===== src/rtl/interp_mu_gen.sv =====
// interp_mu_gen
//   Timing-control producer for the cubic interpolator. A phase accumulator
//   advances by a programmable step on every accepted word. Each phase value
//   is converted to a small float mu = phase / 2^PHASE_W in the 1/8/10 format
//   (sign, exponent bias 127, mantissa truncated). An accumulator wrap flags
//   that the next word belongs to a new input sample (load_x).
//
// Ports
//   clk       clock, all state updates on the rising edge
//   rst_n     synchronous active-low reset
//   en        start conversion of the next mu (sampled only in IDLE)
//   step      phase increment, sampled on the accepting handshake
//   mu_out    mu as a float word, stable while mu_valid is high
//   mu_valid  mu_out / load_x valid
//   mu_ready  consumer accepts the word when high together with mu_valid
//   load_x    with mu_valid: shift the x delay line before using this mu
//   busy      conversion or handshake in progress
//
// State table
//   IDLE  | waiting for en; phase holds the next value to convert
//   NORM  | shifting the phase copy left until its MSB is set (or it is zero)
//   VALID | word presented; waiting for mu_ready

module interp_mu_gen #(
  parameter int DATA_WIDTH = 19,
  parameter int PHASE_W    = 16
) (
  input  logic                  clk,
  input  logic                  rst_n,
  input  logic                  en,
  input  logic [PHASE_W-1:0]    step,
  output logic [DATA_WIDTH-1:0] mu_out,
  output logic                  mu_valid,
  input  logic                  mu_ready,
  output logic                  load_x,
  output logic                  busy
);

  localparam int CNT_W = $clog2(PHASE_W);

  typedef enum logic [1:0] {
    IDLE  = 2'd0,
    NORM  = 2'd1,
    VALID = 2'd2
  } state_t;

  state_t                state, state_nx;
  logic [PHASE_W-1:0]    phase, phase_nx;
  logic [PHASE_W-1:0]    sr, sr_nx;
  logic [CNT_W-1:0]      cnt, cnt_nx;
  logic                  first, first_nx;
  logic [DATA_WIDTH-1:0] mu_nx;
  logic [PHASE_W:0]      sum;
  logic [7:0]            exp_val;

  // Extra bit of the sum is the wrap carry that becomes the next load_x.
  assign sum     = {1'b0, phase} + {1'b0, step};
  // A normalized MSB at bit PHASE_W-1 is worth 0.5 (exponent 126); each
  // shift taken halves it.
  assign exp_val = 8'd126 - 8'(cnt);

  always_ff @(posedge clk) begin
    if (!rst_n) begin
      state  <= IDLE;
      phase  <= '0;
      first  <= 1'b1;
      sr     <= '0;
      cnt    <= '0;
      mu_out <= '0;
    end else begin
      state  <= state_nx;
      phase  <= phase_nx;
      first  <= first_nx;
      sr     <= sr_nx;
      cnt    <= cnt_nx;
      mu_out <= mu_nx;
    end
  end

  always_comb begin
    state_nx = state;
    phase_nx = phase;
    first_nx = first;
    sr_nx    = sr;
    cnt_nx   = cnt;
    mu_nx    = mu_out;

    case (state)
      IDLE: begin
        if (en) begin
          sr_nx    = phase;
          cnt_nx   = '0;
          state_nx = NORM;
        end
      end

      NORM: begin
        if (sr == '0) begin
          mu_nx    = '0;
          state_nx = VALID;
        end else if (sr[PHASE_W-1]) begin
          // Mantissa is the 10 bits below the leading one, truncated.
          mu_nx    = DATA_WIDTH'({1'b0, exp_val, sr[PHASE_W-2 -: 10]});
          state_nx = VALID;
        end else begin
          sr_nx  = sr << 1;
          cnt_nx = cnt + CNT_W'(1);
        end
      end

      VALID: begin
        if (mu_ready) begin
          phase_nx = sum[PHASE_W-1:0];
          first_nx = sum[PHASE_W];
          state_nx = IDLE;
        end
      end

      default: state_nx = IDLE;
    endcase
  end

  // first only changes on the handshake, so load_x is stable through VALID.
  assign mu_valid = (state == VALID);
  assign load_x   = (state == VALID) && first;
  assign busy     = (state != IDLE);

endmodule


===== config.mk =====
export PLATFORM = asap7
export DESIGN_NAME = interp_mu_gen
export DESIGN_NICKNAME = d
export VERILOG_FILES = /design/src/rtl/interp_mu_gen.sv
export SDC_FILE = /design/constraint.sdc
export NUM_CORES = 1
export LEC_CHECK = 0
export BUFFER_PORTS_ARGS = -buffer_cell BUFx2_ASAP7_75t_R
export CAP_MARGIN = 5
export CORE_MARGIN = 1
export CORE_UTILIZATION = 54
export CORNER = BC
export DETAILED_ROUTE_END_ITERATION = 10
export PLACE_DENSITY = 0.79
export SETUP_SLACK_MARGIN = 30.0
export SYNTH_ARGS = -nofsm -noshare
export SYNTH_HDL_FRONTEND = slang
export SYNTH_SLANG_ARGS = --single-unit
export TNS_END_PERCENT = 30

===== constraint.sdc =====
# times in ps, capacitances in fF
create_clock -name clk -period 250 [get_ports clk]
set_clock_uncertainty 20 [all_clocks]
set_input_delay 37.5 -clock clk [delete_from_list [all_inputs] [get_ports clk]]
set_output_delay 37.5 -clock clk [all_outputs]
set_load 1 [all_outputs]

# Word level (Yosys, flattened, before mapping)

Cells that the tools add are included.

Add/sub/neg operators: 3
$mul: 0
Div/mod/pow operators: 0
Magnitude comparators: 0
Equal/unequal tests: 7
Shifts and indexed selects: 0
Multiplexer cells: 15
Bitwise gates (word level): 0
Reduce and logical (&&, ||, !) cells: 11

Operator list:

| kind                | number |
|---|---|
| $mux 16             | 3 |
| $mux 19             | 2 |
| $pmux 16 s2         | 1 |
| $add 16x16->17      | 1 |
| $logic_not 16->1    | 1 |
| $mux 4              | 3 |
| $mux 2              | 4 |
| $pmux 4 s2          | 1 |
| $sub 7x4->8 const A | 1 |
| $ne 2x2->1 const B  | 3 |
| $pmux 2 s3          | 1 |
| $reduce_and 3->1    | 2 |
| $reduce_bool 2->1   | 3 |
| $add 4x1->4 const B | 1 |
| $reduce_and 2->1    | 2 |
| $reduce_and 4->1    | 1 |
| $ne 3x3->1 const B  | 1 |
| $eq 2x1->1 const B  | 1 |
| $eq 2x2->1 const B  | 1 |
| $logic_not 2->1     | 1 |
| $ne 2x1->1 const B  | 1 |
| $logic_and 1x1->1   | 1 |

Bits in registers: 58
Bits in latches: 0
RAM bits: 0
Memory bits (read-only): 0
Output and inout bits: 22
Memories: 0

# Logic depth before layout (Yosys ltp)

Gate-level depths: netlist of the first run.

Depth after elaboration: 4
Mapped depth: 11
Mapped depth without buffers: 11

# Least setup slack after synthesis of the first run

No wires, ideal clock.

Kind: reg2reg
From: register phase[0]
To: register first
Arrival time: 255.9 ps
Data required time: 222.1 ps
Setup slack: -33.7 ps
Stages on the path, launching flop included: 12
Buffers on the path: 0
Clock period less this slack: 283.7 ps
Cell sequence: DFFHQNx1 > INVx1 > AND2x2 > FAx1 > INVx1 > OA211x2 > OA31x2 > OA211x2 > OA21x2 > OA211x2 > OR3x1 > AO21x1

Word-level cells in the longest chain between the ends: 1

Ends and longest elaborated chain:

| what                     | line | RTL |
|---|---|---|
| start: declaration       | 48   | `logic [PHASE_W-1:0] phase, phase_nx;` |
| start signal: assignment | 72   | `phase <= phase_nx;` |
| $add 16x16->17           | 57   | `assign sum = {1'b0, phase} + {1'b0, step};` |
| end signal: assignment   | 73   | `first <= first_nx;` |
| end: declaration         | 51   | `logic first, first_nx;` |

No other way between the ends.
A chain may end at the register's enable or synchronous reset.

# Final worst setup path of the first run

Ends and elaborated chain as after synthesis.

==> results of run 1 <==
[critical path: stages (launching register included)]
cell and delay, ps:
DFFHQNx1_ASAP7_75t_R 45, INVx1_ASAP7_75t_R 10, AND2x2_ASAP7_75t_R 17, FAx1_ASAP7_75t_R 20, INVx1_ASAP7_75t_R 13, OA211x2_ASAP7_75t_R 30
OA31x2_ASAP7_75t_R 19, OA211x2_ASAP7_75t_R 29, OA21x2_ASAP7_75t_R 21, OA211x2_ASAP7_75t_R 26, OR3x1_ASAP7_75t_R 20, AO21x1_ASAP7_75t_R 16
[through the flow]
stage | cells | util (%) | instance area, um^2 | setup slack [ps] | setup TNS, ps
2_1_floorplan | 445 | - | 53.1 | -31.9 | -224
3_3_place_gp | 587 | 63.7 | 61.2 | -32.7 | -197
3_5_place_dp | 587 | 63.7 | 61.2 | -36.9 | -235
4_1_cts | 604 | 66.2 | 63.6 | -32.5 | -209
5_1_grt | 610 | 66.9 | 64.3 | -46.0 | -460
6_report | 610 | 66.9 | 64.3 | -37.1 | -317
[state kept, by name, summed over array words and instances, names as in the netlist]
name and count:
cnt 4, phase 16, mu_out 16, sr 16
first 1, state 2
[cell families after synthesis]
group                      share of synthesized area, %
AOI/OAI and AO/OA                                  27.2
other                                            0.0825
DFF                                                30.2
xor gates and xnor gates                           6.65
buffers and inverters                              10.1
and+or+nand+nor                                    24.3
adders and majority gates                          1.37
[layout make-up]
class / instances / area, um^2 / area share [%]
Clock inverter: 1 / 0.321 / 0.499
Timing Repair Buffer: 111 / 9.59 / 14.9
Multi-Input combinational cell: 286 / 31.9 / 49.7
Sequential cell: 55 / 16.0 / 25.0
Tie cell: 2 / 0.0875 / 0.136
Clock buffer: 6 / 0.802 / 1.25
Tap cell: 72 / 2.10 / 3.27
Inverter: 77 / 3.38 / 5.26
[path summary, 6_finish.rpt]
path | end | slack, ps | depth (start not counted)
worst max-delay path | first$_SDFFE_PN1P_ | -37 | 11
worst min-delay path | state[1]$_SDFFE_PN0P_ | 3 | 4
worst max register to register | first$_SDFFE_PN1P_ | -37 | 11
worst min register to register | mu_out[15]$_SDFFE_PN0P_ | 29 | 2
[power by group]
part	internal, uW	total (uW)	switching [uW]
combinational	207	374	167
sequential	391	416	25.1
clock	85.8	201	116
[cells in the final DEF (no fill, tap or decap), drive strengths merged, types with 3 or more instances in the layout]
cell and n:
BUF 117, INV 77, DFFHQN 55, OA211 50
AND2 33, OR3 28, NAND2 22, AND3 19
XNOR2 19, OA21 17, AO21 15, OR4 9
NOR2 9, AND4 8, OAI21 7, OR2 6
AOI21 5, OAI22 4, MAJ 4, AOI211 4
AO221 4, XOR2 3, AO22 3
[layer usage]
| layer | up-vias | part of all wire, % |
|---|---|---|
| M6 | 0 | 0 |
| M4 | 27 | 7.9 |
| M5 | 0 | 2.7 |
| M3 | 201 | 53 |
| M2 | 2274 | 36 |
| M7 | - | 0 |
| M1 | 1710 | - |
[timing repair]
action | 4_1_cts | 5_1_grt
setup buffers | 9 | 5
resized for setup | 8 | 3
pin swaps | 40 | 31
gates cloned | 1 | 1
endpoints found under the setup margin | 46 | 48
==> flow_summary.html, run 1 <==
<table>
<tr><th>Metric</th><th>Value</th></tr>
<tr><th colspan="2">Synth</th></tr>
<tr><td>Synthesized cell area</td><td>roughly 53 um^2</td></tr>
<tr><td>Largest area contributor in the netlist</td><td>DFFHQNx1_ASAP7_75t_R</td></tr>
<tr><td>Cell with the most instances after synthesis</td><td>INVx1_ASAP7_75t_R</td></tr>
<tr><td>Count of unique library cells instantiated by Yosys</td><td>39</td></tr>
<tr><td>Async set or reset register ratio after synthesis</td><td>0%</td></tr>
<tr><td>Most common library cells after synthesis</td><td>INVx1_ASAP7_75t_R (76), DFFHQNx1_ASAP7_75t_R (55), OA211x2_ASAP7_75t_R (50)</td></tr>
<tr><td>Synthesized area divided by synthesized cell count</td><td>roughly 0.12 um^2</td></tr>
<tr><td>Post-Synthesis Cells</td><td>444</td></tr>
<tr><td>Yosys warning count</td><td>1</td></tr>
<tr><td>Share of the yosys chip area belonging to registers</td><td>30.2%</td></tr>
<tr><td>Flops &amp; latches, synth</td><td>55</td></tr>
<tr><td>Main area contributors after synthesis</td><td>DFFHQNx1_ASAP7_75t_R (30%), OA211x2_ASAP7_75t_R (11%), INVx1_ASAP7_75t_R (6.3%)</td></tr>
<tr><td>Flip-flop cell with the highest count after synthesis</td><td>DFFHQNx1_ASAP7_75t_R</td></tr>
<tr><td>Top cell type's share of synthesized area</td><td>30.2%</td></tr>
<tr><th colspan="2">Worst setup path</th></tr>
<tr><td>Worst setup EP type</td><td>flip-flop</td></tr>
<tr><td>Reg2Reg Launch Point</td><td>phase[0]$_SDFFE_PN0P_</td></tr>
<tr><td>Critical path start-end classification</td><td>reg2reg</td></tr>
<tr><td>Kind of start point of the critical path</td><td>flip-flop</td></tr>
<tr><td>Arrival @ worst endpoint</td><td>312 ps</td></tr>
<tr><td>Highest net fanout along the worst path</td><td>5</td></tr>
<tr><td>Worst path required time</td><td>around 280 ps</td></tr>
<tr><td>CP Launch Point</td><td>phase[0]$_SDFFE_PN0P_</td></tr>
<tr><th colspan="2">Detailed routing</th></tr>
<tr><td>Per-cell via count in the routed design</td><td>about 6.9</td></tr>
<tr><td>Via total after detailed routing</td><td>4212</td></tr>
<tr><td>DRC violations left</td><td>0</td></tr>
<tr><td>1st-pass router iterations</td><td>3</td></tr>
<tr><td>Routed length per placed instance</td><td>1.73 um</td></tr>
<tr><td>M4 wire len</td><td>83 um</td></tr>
<tr><td>Post-Route WL</td><td>1060 um</td></tr>
<tr><td>Initial DRC Count</td><td>141</td></tr>
<tr><td>Antenna Violating Nets Remaining</td><td>0</td></tr>
<tr><td>Total routed wire length on the M2 layer</td><td>380 um</td></tr>
<tr><td>M3 wire length</td><td>564 um</td></tr>
<tr><th colspan="2">Global route</th></tr>
<tr><td>M2 usage in global routing</td><td>between 10% and 20%</td></tr>
<tr><td>Global-route track usage on M3</td><td>21.3%</td></tr>
<tr><td>Global-route total usage across every layer</td><td>9.41%</td></tr>
<tr><td>GRT M4 Usage</td><td>under 10%</td></tr>
<tr><td>Global route overflow</td><td>0</td></tr>
<tr><td>Largest net degree at the start of global routing</td><td>31</td></tr>
<tr><td>Via count of the first global-routing pass</td><td>4106</td></tr>
<tr><td>Most Used Layer, Global Route</td><td>M3</td></tr>
<tr><td>First-pass GRT wire length</td><td>around 1700 um</td></tr>
<tr><th colspan="2">Cells and area</th></tr>
<tr><td>Filler cell count</td><td>between 500 and 600</td></tr>
<tr><td>Antenna fix cells</td><td>0</td></tr>
<tr><td>Share of final-layout standard cells stronger than drive strength 1</td><td>48.9%</td></tr>
<tr><td>Count of nets after finishing</td><td>559</td></tr>
<tr><td>Synth-to-Final Area Change</td><td>21.1%</td></tr>
<tr><th colspan="2">STA</th></tr>
<tr><td>Post-route worst setup slack</td><td>-37.1 ps</td></tr>
<tr><td>Worst relative slew slack</td><td>69.9%</td></tr>
<tr><td>Final hold vios</td><td>0</td></tr>
<tr><td>Worst-case hold slack</td><td>2.77 ps</td></tr>
<tr><td>Post-layout minimum cycle time</td><td>287 ps</td></tr>
<tr><td>Actual slew at the worst max-slew pin</td><td>96.3 ps</td></tr>
<tr><td>Fraction of the cycle the final worst path needs</td><td>115%</td></tr>
<tr><td>Number of max-slew violations in the final report</td><td>0</td></tr>
<tr><td>Number of setup violations in the final report</td><td>14</td></tr>
<tr><td>Fmax achieved</td><td>roughly 3.5 GHz</td></tr>
<tr><td>Unrepaired setup endpoints after global routing</td><td>yes</td></tr>
<tr><th colspan="2">Clock network</th></tr>
<tr><td>Cts bufs inserted</td><td>5</td></tr>
<tr><td>CTS tree</td><td>built</td></tr>
<tr><td>Register clock-pin slew on the reported worst setup and hold paths</td><td>38 ps</td></tr>
<tr><td>Total number of clock tree sinks</td><td>55</td></tr>
<tr><td>Hold-fix buffer count after cts</td><td>0</td></tr>
<tr><td>CTS root buf</td><td>BUFx2_ASAP7_75t_R</td></tr>
<tr><td>Maximum root-to-sink buffer count</td><td>2</td></tr>
<tr><td>Clock insertion delay at the later pin of the skew report</td><td>about 45 ps</td></tr>
<tr><td>Depth of the CTS H-tree</td><td>2</td></tr>
<tr><th colspan="2">Place</th></tr>
<tr><td>I/O Buffers</td><td>39</td></tr>
<tr><td>Global placer's final weighted congestion</td><td>0.552</td></tr>
<tr><td>DP Wirelength</td><td>~800 um</td></tr>
<tr><th colspan="2">Power and ir drop</th></tr>
<tr><td>VDD IR max</td><td>0.00600 V</td></tr>
<tr><td>Areal power density over the cells</td><td>15400 nW/um^2</td></tr>
<tr><td>Tot Pwr</td><td>991 uW</td></tr>
<tr><td>Leakage power</td><td>0.0469 uW</td></tr>
<tr><th colspan="2">Floorplanning</th></tr>
<tr><td>Area of the die</td><td>between 100 and 150 um^2</td></tr>
<tr><td>Floorplan die height</td><td>11.9 um</td></tr>
<tr><td>Number of rows created at floorplan</td><td>36</td></tr>
<tr><td>I/O pin total</td><td>42</td></tr>
<tr><td>Core area</td><td>between 90 and 100 um^2</td></tr>
<tr><td>Starting density of the core</td><td>55.2%</td></tr>
<tr><td>Die outline width</td><td>11.9 um</td></tr>
<tr><th colspan="2">Job</th></tr>
<tr><td>Count of maximum capacitance violations</td><td>0</td></tr>
<tr><th colspan="2">Hold path</th></tr>
<tr><td>Class of the tightest hold or removal check</td><td>in2reg</td></tr>
<tr><td>Hold path start</td><td>mu_ready</td></tr>
<tr><th colspan="2">Status</th></tr>
<tr><td>Violations in the final reports</td><td>negative setup slack</td></tr>
<tr><td>Result of the run</td><td>finished with violations</td></tr>
</table>
Note: power is estimated with default switching activity, not from simulation.
==> run 2, diff against run 1 <==
--- a/config.mk
+++ b/config.mk
@@ -7,6 +7,7 @@
 export LEC_CHECK = 0
 export BUFFER_PORTS_ARGS = -buffer_cell BUFx2_ASAP7_75t_R
 export CAP_MARGIN = 5
+export CORE_ASPECT_RATIO = 1.5
 export CORE_MARGIN = 1
 export CORE_UTILIZATION = 54
 export CORNER = BC
==> flow_summary.html, run 2 (same netlist as run 1, synthesis figures left out) <==
<table>
<tr><th>Metric</th><th>Value</th></tr>
<tr><th colspan="2">Status</th></tr>
<tr><td>Result of the run</td><td>finished with violations</td></tr>
<tr><td>Violations in the final reports</td><td>negative setup slack</td></tr>
<tr><th colspan="2">STA</th></tr>
<tr><td>Actual slew at the worst max-slew pin</td><td>90.8 ps (-5.52 ps)</td></tr>
<tr><td>Worst-case hold slack</td><td>0.819 ps (-1.95 ps)</td></tr>
<tr><td>Final hold vios</td><td>0 (unchanged)</td></tr>
<tr><td>Number of setup violations in the final report</td><td>11 (-3)</td></tr>
<tr><td>Unrepaired setup endpoints after global routing</td><td>yes</td></tr>
<tr><td>Post-route worst setup slack</td><td>-28.8 ps (+8.34 ps)</td></tr>
<tr><td>Post-layout minimum cycle time</td><td>279 ps (-8.34 ps)</td></tr>
<tr><td>Fmax achieved</td><td>3.59 GHz (+3.0%)</td></tr>
<tr><td>Fraction of the cycle the final worst path needs</td><td>112% (-3.3 points)</td></tr>
<tr><td>Worst relative slew slack</td><td>71.6% (+1.7 points)</td></tr>
<tr><td>Number of max-slew violations in the final report</td><td>0 (unchanged)</td></tr>
<tr><th colspan="2">Job</th></tr>
<tr><td>Count of maximum capacitance violations</td><td>0 (unchanged)</td></tr>
<tr><th colspan="2">Hold path</th></tr>
<tr><td>Class of the tightest hold or removal check</td><td>in2reg</td></tr>
<tr><th colspan="2">Power and ir drop</th></tr>
<tr><td>Areal power density over the cells</td><td>15200 nW/um^2 (-1.7%)</td></tr>
<tr><td>Cell-internal power</td><td>670 uW (-2.0%)</td></tr>
<tr><td>Switching power of the nets</td><td>291 uW (-5.3%)</td></tr>
<tr><td>Power share of the combinational group</td><td>37.9% (+0.2 points)</td></tr>
<tr><td>Power share of the sequential group</td><td>42.8% (+0.8 points)</td></tr>
<tr><td>Leakage power</td><td>0.0453 uW (-3.3%)</td></tr>
<tr><td>Sw Share</td><td>30.3% (-0.73 points)</td></tr>
<tr><td>VDD IR max</td><td>0.00408 V (-32%)</td></tr>
<tr><td>Clock share of power</td><td>19.4% (-0.9 points)</td></tr>
<tr><th colspan="2">Place</th></tr>
<tr><td>Worst setup slack after placement</td><td>-42.0 ps (-5.08 ps)</td></tr>
<tr><td>Global placer's final weighted congestion</td><td>0.537 (-2.7%)</td></tr>
<tr><td>I/O Buffers</td><td>39 (unchanged)</td></tr>
<tr><td>DP Wirelength</td><td>761 um (-5.0%)</td></tr>
<tr><td>Cell area reported after detailed placement</td><td>61.1 um^2 (about the same)</td></tr>
<tr><th colspan="2">Detailed routing</th></tr>
<tr><td>DRC violations left</td><td>0 (unchanged)</td></tr>
<tr><td>Post-Route WL</td><td>967 um (-8.4%)</td></tr>
<tr><td>Routed length per placed instance</td><td>1.57 um (-9.0%)</td></tr>
<tr><td>Antenna Violating Nets Remaining</td><td>0 (unchanged)</td></tr>
<tr><td>Via total after detailed routing</td><td>4075 (-3.3%)</td></tr>
<tr><td>Per-cell via count in the routed design</td><td>6.64 (-3.9%)</td></tr>
<tr><td>1st-pass router iterations</td><td>4 (+1)</td></tr>
<tr><td>Initial DRC Count</td><td>84 (-40%)</td></tr>
<tr><th colspan="2">Cells and area</th></tr>
<tr><td>Registers with the highest flip-flop counts</td><td>mu_out x16, phase x16, sr x16</td></tr>
<tr><td>Share of final-layout standard cells stronger than drive strength 1</td><td>47.9% (-0.98 points)</td></tr>
<tr><td>Count of nets after finishing</td><td>546 (-2.3%)</td></tr>
<tr><td>Synth-to-Final Area Change</td><td>19.5%</td></tr>
<tr><td>Top library cells by usage in the layout, fill and taps aside</td><td>INVx1_ASAP7_75t_R (75), DFFHQNx1_ASAP7_75t_R (54), OA211x2_ASAP7_75t_R (50)</td></tr>
<tr><td>Commonest non-fill, non-tap cell in the layout</td><td>INVx1_ASAP7_75t_R</td></tr>
<tr><td>Filler cell count</td><td>491 (-3.0%)</td></tr>
<tr><td>Antenna fix cells</td><td>0 (unchanged)</td></tr>
<tr><td>Post-layout util</td><td>66.3% (-0.60 points)</td></tr>
<tr><td>Final design instance area without fill</td><td>63.4 um^2 (-1.4%)</td></tr>
<tr><th colspan="2">Global route</th></tr>
<tr><td>Most Used Layer, Global Route</td><td>M3</td></tr>
<tr><td>Global route overflow</td><td>0 (unchanged)</td></tr>
<tr><td>First-pass GRT wire length</td><td>1600 um (-8.6%)</td></tr>
<tr><td>Global-route total usage across every layer</td><td>8.48% (-0.93 points)</td></tr>
<tr><td>GRT M4 Usage</td><td>1.74% (-0.23 points)</td></tr>
<tr><td>Global-route track usage on M3</td><td>19.8% (-1.5 points)</td></tr>
<tr><td>M2 usage in global routing</td><td>16.1% (-3.6 points)</td></tr>
<tr><td>Largest net degree at the start of global routing</td><td>35 (+13%)</td></tr>
<tr><td>Via count of the first global-routing pass</td><td>3780 (-7.9%)</td></tr>
<tr><th colspan="2">Worst setup path</th></tr>
<tr><td>Ordered cell list for the critical path</td><td>INVx1, AND2x2, FAx1, INVx1, OA211x2, OA31x2, OA211x2, OA21x2, OA211x2, OR3x1, AO21x1</td></tr>
<tr><td>Gate family responsible for the most delay along the worst path</td><td>compound AO/OA/AOI/OAI gates</td></tr>
<tr><td>Kind of start point of the critical path</td><td>flip-flop</td></tr>
<tr><td>Biggest cell delay along the critical path</td><td>43 ps (-2 ps)</td></tr>
<tr><td>Arrival @ worst endpoint</td><td>303 ps (-9 ps)</td></tr>
<tr><td>Master of the slowest instance on the critical path</td><td>DFFHQNx1_ASAP7_75t_R</td></tr>
<tr><td>Critical path start-end classification</td><td>reg2reg</td></tr>
<tr><td>Highest net fanout along the worst path</td><td>5 (unchanged)</td></tr>
<tr><td>Worst path required time</td><td>274 ps (about the same)</td></tr>
<tr><td>Worst path buffer plus inverter count</td><td>2 (unchanged)</td></tr>
<tr><td>Most common cell type on the critical path</td><td>OA211x2_ASAP7_75t_R</td></tr>
<tr><td>Worst setup EP type</td><td>flip-flop</td></tr>
<tr><th colspan="2">Floorplanning</th></tr>
<tr><td>Area of the die</td><td>143 um^2 (+0.59%)</td></tr>
<tr><td>Number of rows created at floorplan</td><td>44 (+22%)</td></tr>
<tr><td>Starting density of the core</td><td>55.5% (+0.27 points)</td></tr>
<tr><td>I/O pin total</td><td>42 (unchanged)</td></tr>
<tr><td>Core area</td><td>95.6 um^2 (-0.49%)</td></tr>
<tr><td>Floorplan die height</td><td>14.1 um (+19%)</td></tr>
<tr><td>Die outline width</td><td>10.1 um (-15%)</td></tr>
<tr><th colspan="2">Clock network</th></tr>
<tr><td>CTS root buf</td><td>BUFx4_ASAP7_75t_R</td></tr>
<tr><td>Clock insertion delay at the later pin of the skew report</td><td>44 ps (about the same)</td></tr>
<tr><td>Depth of the CTS H-tree</td><td>2 (unchanged)</td></tr>
<tr><td>Maximum root-to-sink buffer count</td><td>2 (unchanged)</td></tr>
<tr><td>CTS tree</td><td>built</td></tr>
<tr><td>Cts bufs inserted</td><td>5 (unchanged)</td></tr>
<tr><td>Register clock-pin slew on the reported worst setup and hold paths</td><td>22 ps (-16 ps)</td></tr>
<tr><td>Total number of clock tree sinks</td><td>55 (unchanged)</td></tr>
</table>
run 2: changes by cell type in the layout (fill, tap and decap cells not counted), sizes merged:
cell | previous run | this run
BUF | 117 | 104
CKINVDC | 1 | 0
NOR2 | 9 | 11
run 2: layout make-up:
class                           instances  area (um^2)  area share [%]
Multi-Input combinational cell        288         32.2            50.8
Sequential cell                        55         16.1            25.3
Timing Repair Buffer                   96         8.16            12.9
Inverter                               77         3.40            5.36
Tap cell                               88         2.57            4.05
Clock buffer                            8        0.889            1.40
Tie cell                                2       0.0875           0.138
run 2: through the flow:
step | std cells | power [uW] | TNS [ps]
after floorplan | 445 | 689 | -224
after global placement | 597 | 760 | -416
after detailed placement | 597 | 764 | -464
after CTS | 610 | 946 | -143
after global routing | 614 | 988 | -213
final | 614 | 962 | -144
run 2: per-layer routing:
layer	up-vias	wire [um]	part of all wire, %
M1	1687	-	-
M2	2182	334	35
M3	179	530	55
M4	27	65	6.7
M5	0	37	3.8
M6	0	0	0
M7	-	0	0
run 2: final timing paths:
| kind | startpoint | endpoint | slack, ps | depth (start not counted) |
|---|---|---|---|---|
| max | phase[0]$_SDFFE_PN0P_ | first$_SDFFE_PN1P_ | -29 | 11 |
| max reg2reg | phase[0]$_SDFFE_PN0P_ | first$_SDFFE_PN1P_ | -29 | 11 |
| min reg2reg | mu_out[14]$_SDFFE_PN0P_ | mu_out[14]$_SDFFE_PN0P_ | 28 | 2 |
| min | rst_n | phase[13]$_SDFFE_PN0P_ | 0.8 | 2 |
run 2: what timing repair did:
item / 4_1_cts / 5_1_grt
resized for setup: 4 / 7
hold buffers: 1 / 0
cloned: 2 / 0
setup buffers: 2 / 4
pin swaps: 21 / 26
setup endpoints to repair: 48 / 48
endpoints found under the hold margin: 1 / 0
run 2: power groups by stage:
stage	Sequential, uW	Clock (uW)	Combinational [uW]
after floorplan	430	0	259
after global placement	425	0	335
after detailed placement	425	0	339
after CTS	411	188	347
after global routing	413	196	379
final	411	186	364
==> run 3, diff against run 2 <==
--- a/config.mk
+++ b/config.mk
@@ -12,7 +12,7 @@
 export CORE_UTILIZATION = 54
 export CORNER = BC
 export DETAILED_ROUTE_END_ITERATION = 10
-export PLACE_DENSITY = 0.79
+export PLACE_DENSITY = 0.86
 export SETUP_SLACK_MARGIN = 30.0
 export SYNTH_ARGS = -nofsm -noshare
 export SYNTH_HDL_FRONTEND = slang
==> flow_summary.html, run 3 (same netlist as run 1, synthesis figures left out) <==
<table>
<tr><th>Metric</th><th>Value</th></tr>
<tr><th colspan="2">Worst setup path</th></tr>
<tr><td>Capturing element of the worst setup path</td><td>first$_SDFFE_PN1P_</td></tr>
<tr><td>Setup slack of the worst register-to-register path</td><td>-31 ps (-2 ps)</td></tr>
<tr><td>CP Launch Point</td><td>phase[0]$_SDFFE_PN0P_</td></tr>
<tr><td>Worst reg2reg endpoint</td><td>first$_SDFFE_PN1P_</td></tr>
<tr><td>Kind of start point of the critical path</td><td>flip-flop</td></tr>
<tr><td>Reg2Reg Launch Point</td><td>phase[0]$_SDFFE_PN0P_</td></tr>
<tr><td>Highest net fanout along the worst path</td><td>5 (unchanged)</td></tr>
<tr><td>Arrival @ worst endpoint</td><td>306 ps (+3 ps)</td></tr>
<tr><td>Critical path start-end classification</td><td>reg2reg</td></tr>
<tr><td>Worst path required time</td><td>275 ps (about the same)</td></tr>
<tr><td>Worst setup EP type</td><td>flip-flop</td></tr>
<tr><td>Worst R2R Path Depth</td><td>11 (unchanged)</td></tr>
<tr><th colspan="2">Clock network</th></tr>
<tr><td>Cts bufs inserted</td><td>5 (unchanged)</td></tr>
<tr><td>Register clock-pin slew on the reported worst setup and hold paths</td><td>22 ps (about the same)</td></tr>
<tr><td>Depth of the CTS H-tree</td><td>2 (unchanged)</td></tr>
<tr><td>Clock insertion delay at the later pin of the skew report</td><td>45 ps (about the same)</td></tr>
<tr><td>CTS root buf</td><td>BUFx4_ASAP7_75t_R</td></tr>
<tr><td>CTS tree</td><td>built</td></tr>
<tr><td>Total number of clock tree sinks</td><td>55 (unchanged)</td></tr>
<tr><td>Maximum root-to-sink buffer count</td><td>2 (unchanged)</td></tr>
<tr><th colspan="2">Cells and area</th></tr>
<tr><td>Post-layout util</td><td>66.5% (+0.21 points)</td></tr>
<tr><td>Sequential cell area</td><td>16.0 um^2 (about the same)</td></tr>
<tr><td>Antenna fix cells</td><td>0 (unchanged)</td></tr>
<tr><td>Footprint of the multi-input gates</td><td>32.1 um^2 (-0.36%)</td></tr>
<tr><td>Commonest non-fill, non-tap cell in the layout</td><td>INVx1_ASAP7_75t_R</td></tr>
<tr><td>Synth-to-Final Area Change</td><td>19.8%</td></tr>
<tr><td>Share of final-layout standard cells stronger than drive strength 1</td><td>47.9% (about the same)</td></tr>
<tr><td>Registers with the highest flip-flop counts</td><td>mu_out x16, phase x16, sr x16</td></tr>
<tr><td>Top library cells by usage in the layout, fill and taps aside</td><td>INVx1_ASAP7_75t_R (75), DFFHQNx1_ASAP7_75t_R (55), BUFx3_ASAP7_75t_R (55)</td></tr>
<tr><td>Count of nets after finishing</td><td>550 (+0.73%)</td></tr>
<tr><td>Filler cell count</td><td>488 (-0.61%)</td></tr>
<tr><td>Filler-free cell count of the finished design</td><td>618 (+0.65%)</td></tr>
<tr><th colspan="2">Floorplanning</th></tr>
<tr><td>Core area</td><td>95.6 um^2 (unchanged)</td></tr>
<tr><td>Number of rows created at floorplan</td><td>44 (unchanged)</td></tr>
<tr><td>Area of the die</td><td>143 um^2 (unchanged)</td></tr>
<tr><td>Starting density of the core</td><td>55.5% (unchanged)</td></tr>
<tr><td>Floorplan die height</td><td>14.1 um (unchanged)</td></tr>
<tr><td>Die outline width</td><td>10.1 um (unchanged)</td></tr>
<tr><td>I/O pin total</td><td>42 (unchanged)</td></tr>
<tr><th colspan="2">Place</th></tr>
<tr><td>Global placer's final weighted congestion</td><td>0.540 (+0.54%)</td></tr>
<tr><td>I/O Buffers</td><td>39 (unchanged)</td></tr>
<tr><td>Worst setup slack after placement</td><td>-42.1 ps (-0.0888 ps)</td></tr>
<tr><td>DP Wirelength</td><td>773 um (+1.6%)</td></tr>
<tr><td>Instance count after placement with tap cells included</td><td>598 (+0.17%)</td></tr>
<tr><th colspan="2">Detailed routing</th></tr>
<tr><td>Via total after detailed routing</td><td>4102 (+0.66%)</td></tr>
<tr><td>Routed length per placed instance</td><td>1.58 um (+0.28%)</td></tr>
<tr><td>Initial DRC Count</td><td>107 (+27%)</td></tr>
<tr><td>Post-Route WL</td><td>976 um (+0.93%)</td></tr>
<tr><td>M3 wire length</td><td>555 um (+4.7%)</td></tr>
<tr><td>DRC violations left</td><td>0 (unchanged)</td></tr>
<tr><td>M4 wire len</td><td>62 um (-4.6%)</td></tr>
<tr><td>Per-cell via count in the routed design</td><td>6.64 (about the same)</td></tr>
<tr><td>Antenna Violating Nets Remaining</td><td>0 (unchanged)</td></tr>
<tr><td>1st-pass router iterations</td><td>4 (unchanged)</td></tr>
<tr><td>Total routed wire length on the M2 layer</td><td>322 um (-3.6%)</td></tr>
<tr><th colspan="2">Global route</th></tr>
<tr><td>Global route overflow</td><td>0 (unchanged)</td></tr>
<tr><td>Largest net degree at the start of global routing</td><td>35 (unchanged)</td></tr>
<tr><td>Via count of the first global-routing pass</td><td>3824 (+1.2%)</td></tr>
<tr><td>First-pass GRT wire length</td><td>1590 um (-0.38%)</td></tr>
<tr><td>Global-route total usage across every layer</td><td>8.51% (+0.023 points)</td></tr>
<tr><th colspan="2">Job</th></tr>
<tr><td>Count of maximum capacitance violations</td><td>0 (unchanged)</td></tr>
<tr><th colspan="2">STA</th></tr>
<tr><td>Unrepaired setup endpoints after global routing</td><td>yes</td></tr>
<tr><td>Fraction of the cycle the final worst path needs</td><td>112% (+0.90 points)</td></tr>
<tr><td>Post-route worst setup slack</td><td>-31.0 ps (-2.26 ps)</td></tr>
<tr><td>Fmax achieved</td><td>3.56 GHz (-0.80%)</td></tr>
<tr><td>Final hold vios</td><td>0 (unchanged)</td></tr>
<tr><td>Number of max-slew violations in the final report</td><td>0 (unchanged)</td></tr>
<tr><td>Setup_tns</td><td>-202 ps (-58.0 ps)</td></tr>
<tr><td>Worst relative slew slack</td><td>70.9% (-0.73 points)</td></tr>
<tr><td>Actual slew at the worst max-slew pin</td><td>93.1 ps (+2.35 ps)</td></tr>
<tr><td>Post-layout minimum cycle time</td><td>281 ps (+2.26 ps)</td></tr>
<tr><td>Number of setup violations in the final report</td><td>18 (+7)</td></tr>
<tr><th colspan="2">Power and ir drop</th></tr>
<tr><td>VDD IR max</td><td>0.00430 V (+5.4%)</td></tr>
<tr><td>Areal power density over the cells</td><td>15200 nW/um^2 (about the same)</td></tr>
<tr><td>Leakage power</td><td>0.0455 uW (+0.35%)</td></tr>
<tr><td>Tot Pwr</td><td>965 uW (+0.36%)</td></tr>
<tr><th colspan="2">Status</th></tr>
<tr><td>Violations in the final reports</td><td>negative setup slack</td></tr>
<tr><td>Result of the run</td><td>finished with violations</td></tr>
<tr><th colspan="2">Hold path</th></tr>
<tr><td>Class of the tightest hold or removal check</td><td>in2reg</td></tr>
</table>
[run 3: cell types whose count changed in the layout (fill, tap and decap cells not counted), sizes merged]
cell	previous run	this run
BUF	104	107
INV	77	78
[run 3: layer usage]
| layer | global-route usage [%] | part of all wire (%) | up-vias |
|---|---|---|---|
| M5 | 2.97 | 3.7 | 0 |
| M4 | 1.56 | 6.4 | 29 |
| M7 | 0 | 0 | - |
| M2 | 15.7 | 33 | 2205 |
| M6 | 0 | 0 | 0 |
| M3 | 20.4 | 57 | 173 |
| M1 | - | - | 1695 |
[run 3: layout make-up]
class / count / area share [%]
Clock buffer: 7 / 1.35
Clock inverter: 1 / 0.115
Inverter: 77 / 5.34
Multi-Input combinational cell: 288 / 50.5
Sequential cell: 55 / 25.2
Tap cell: 88 / 4.04
Tie cell: 2 / 0.138
Timing Repair Buffer: 100 / 13.3
[run 3: metrics by stage]
stage | cell area (um^2) | hold WS [ps]
after floorplan | 53.1 | 25.3
after global placement | 61.2 | 27.4
after detailed placement | 61.2 | 26.9
after CTS | 62.9 | 0.128
after global routing | 63.6 | 1.03
final | 63.6 | 1.23
[run 3: worst min-delay path by stage]
| stage | startpoint | to | slack (ps) | depth (start not counted) |
|---|---|---|---|---|
| 2_1_floorplan | rst_n | mu_out[11]$_SDFFE_PN0P_ | 25 | 2 |
| 3_3_place_gp | first$_SDFFE_PN1P_ | first$_SDFFE_PN1P_ | 27 | 2 |
| 3_5_place_dp | first$_SDFFE_PN1P_ | first$_SDFFE_PN1P_ | 27 | 2 |
| 4_1_cts | rst_n | phase[13]$_SDFFE_PN0P_ | 0.1 | 2 |
| 5_1_grt | rst_n | phase[13]$_SDFFE_PN0P_ | 1 | 2 |
| 6_report | rst_n | phase[13]$_SDFFE_PN0P_ | 1 | 2 |
[run 3: worst max-delay path: stages, from the launching register on]
cell                  delay (ps)
DFFHQNx1_ASAP7_75t_R          42
INVx1_ASAP7_75t_R             10
AND2x2_ASAP7_75t_R            17
FAx1_ASAP7_75t_R              20
INVx1_ASAP7_75t_R             12
OA211x2_ASAP7_75t_R           30
OA31x2_ASAP7_75t_R            19
OA211x2_ASAP7_75t_R           29
OA21x2_ASAP7_75t_R            21
OA211x2_ASAP7_75t_R           25
OR3x1_ASAP7_75t_R             20
AO21x1_ASAP7_75t_R            15
[run 3: where the power goes]
part / leakage [uW] / total [uW] / internal, uW / switching, uW
Sequential: 0.00897 / 411 / 390 / 20.9
Clock: 0.000745 / 191 / 87.1 / 104
Combinational: 0.0358 / 363 / 193 / 170
[run 3: timing repair]
action	CTS	global route
hold buffers	1	0
resized for setup	4	2
hold endpoints to repair	1	0
endpoints found under the setup margin	48	48
pin swaps	22	18
gates cloned	2	0
setup buffers	2	7
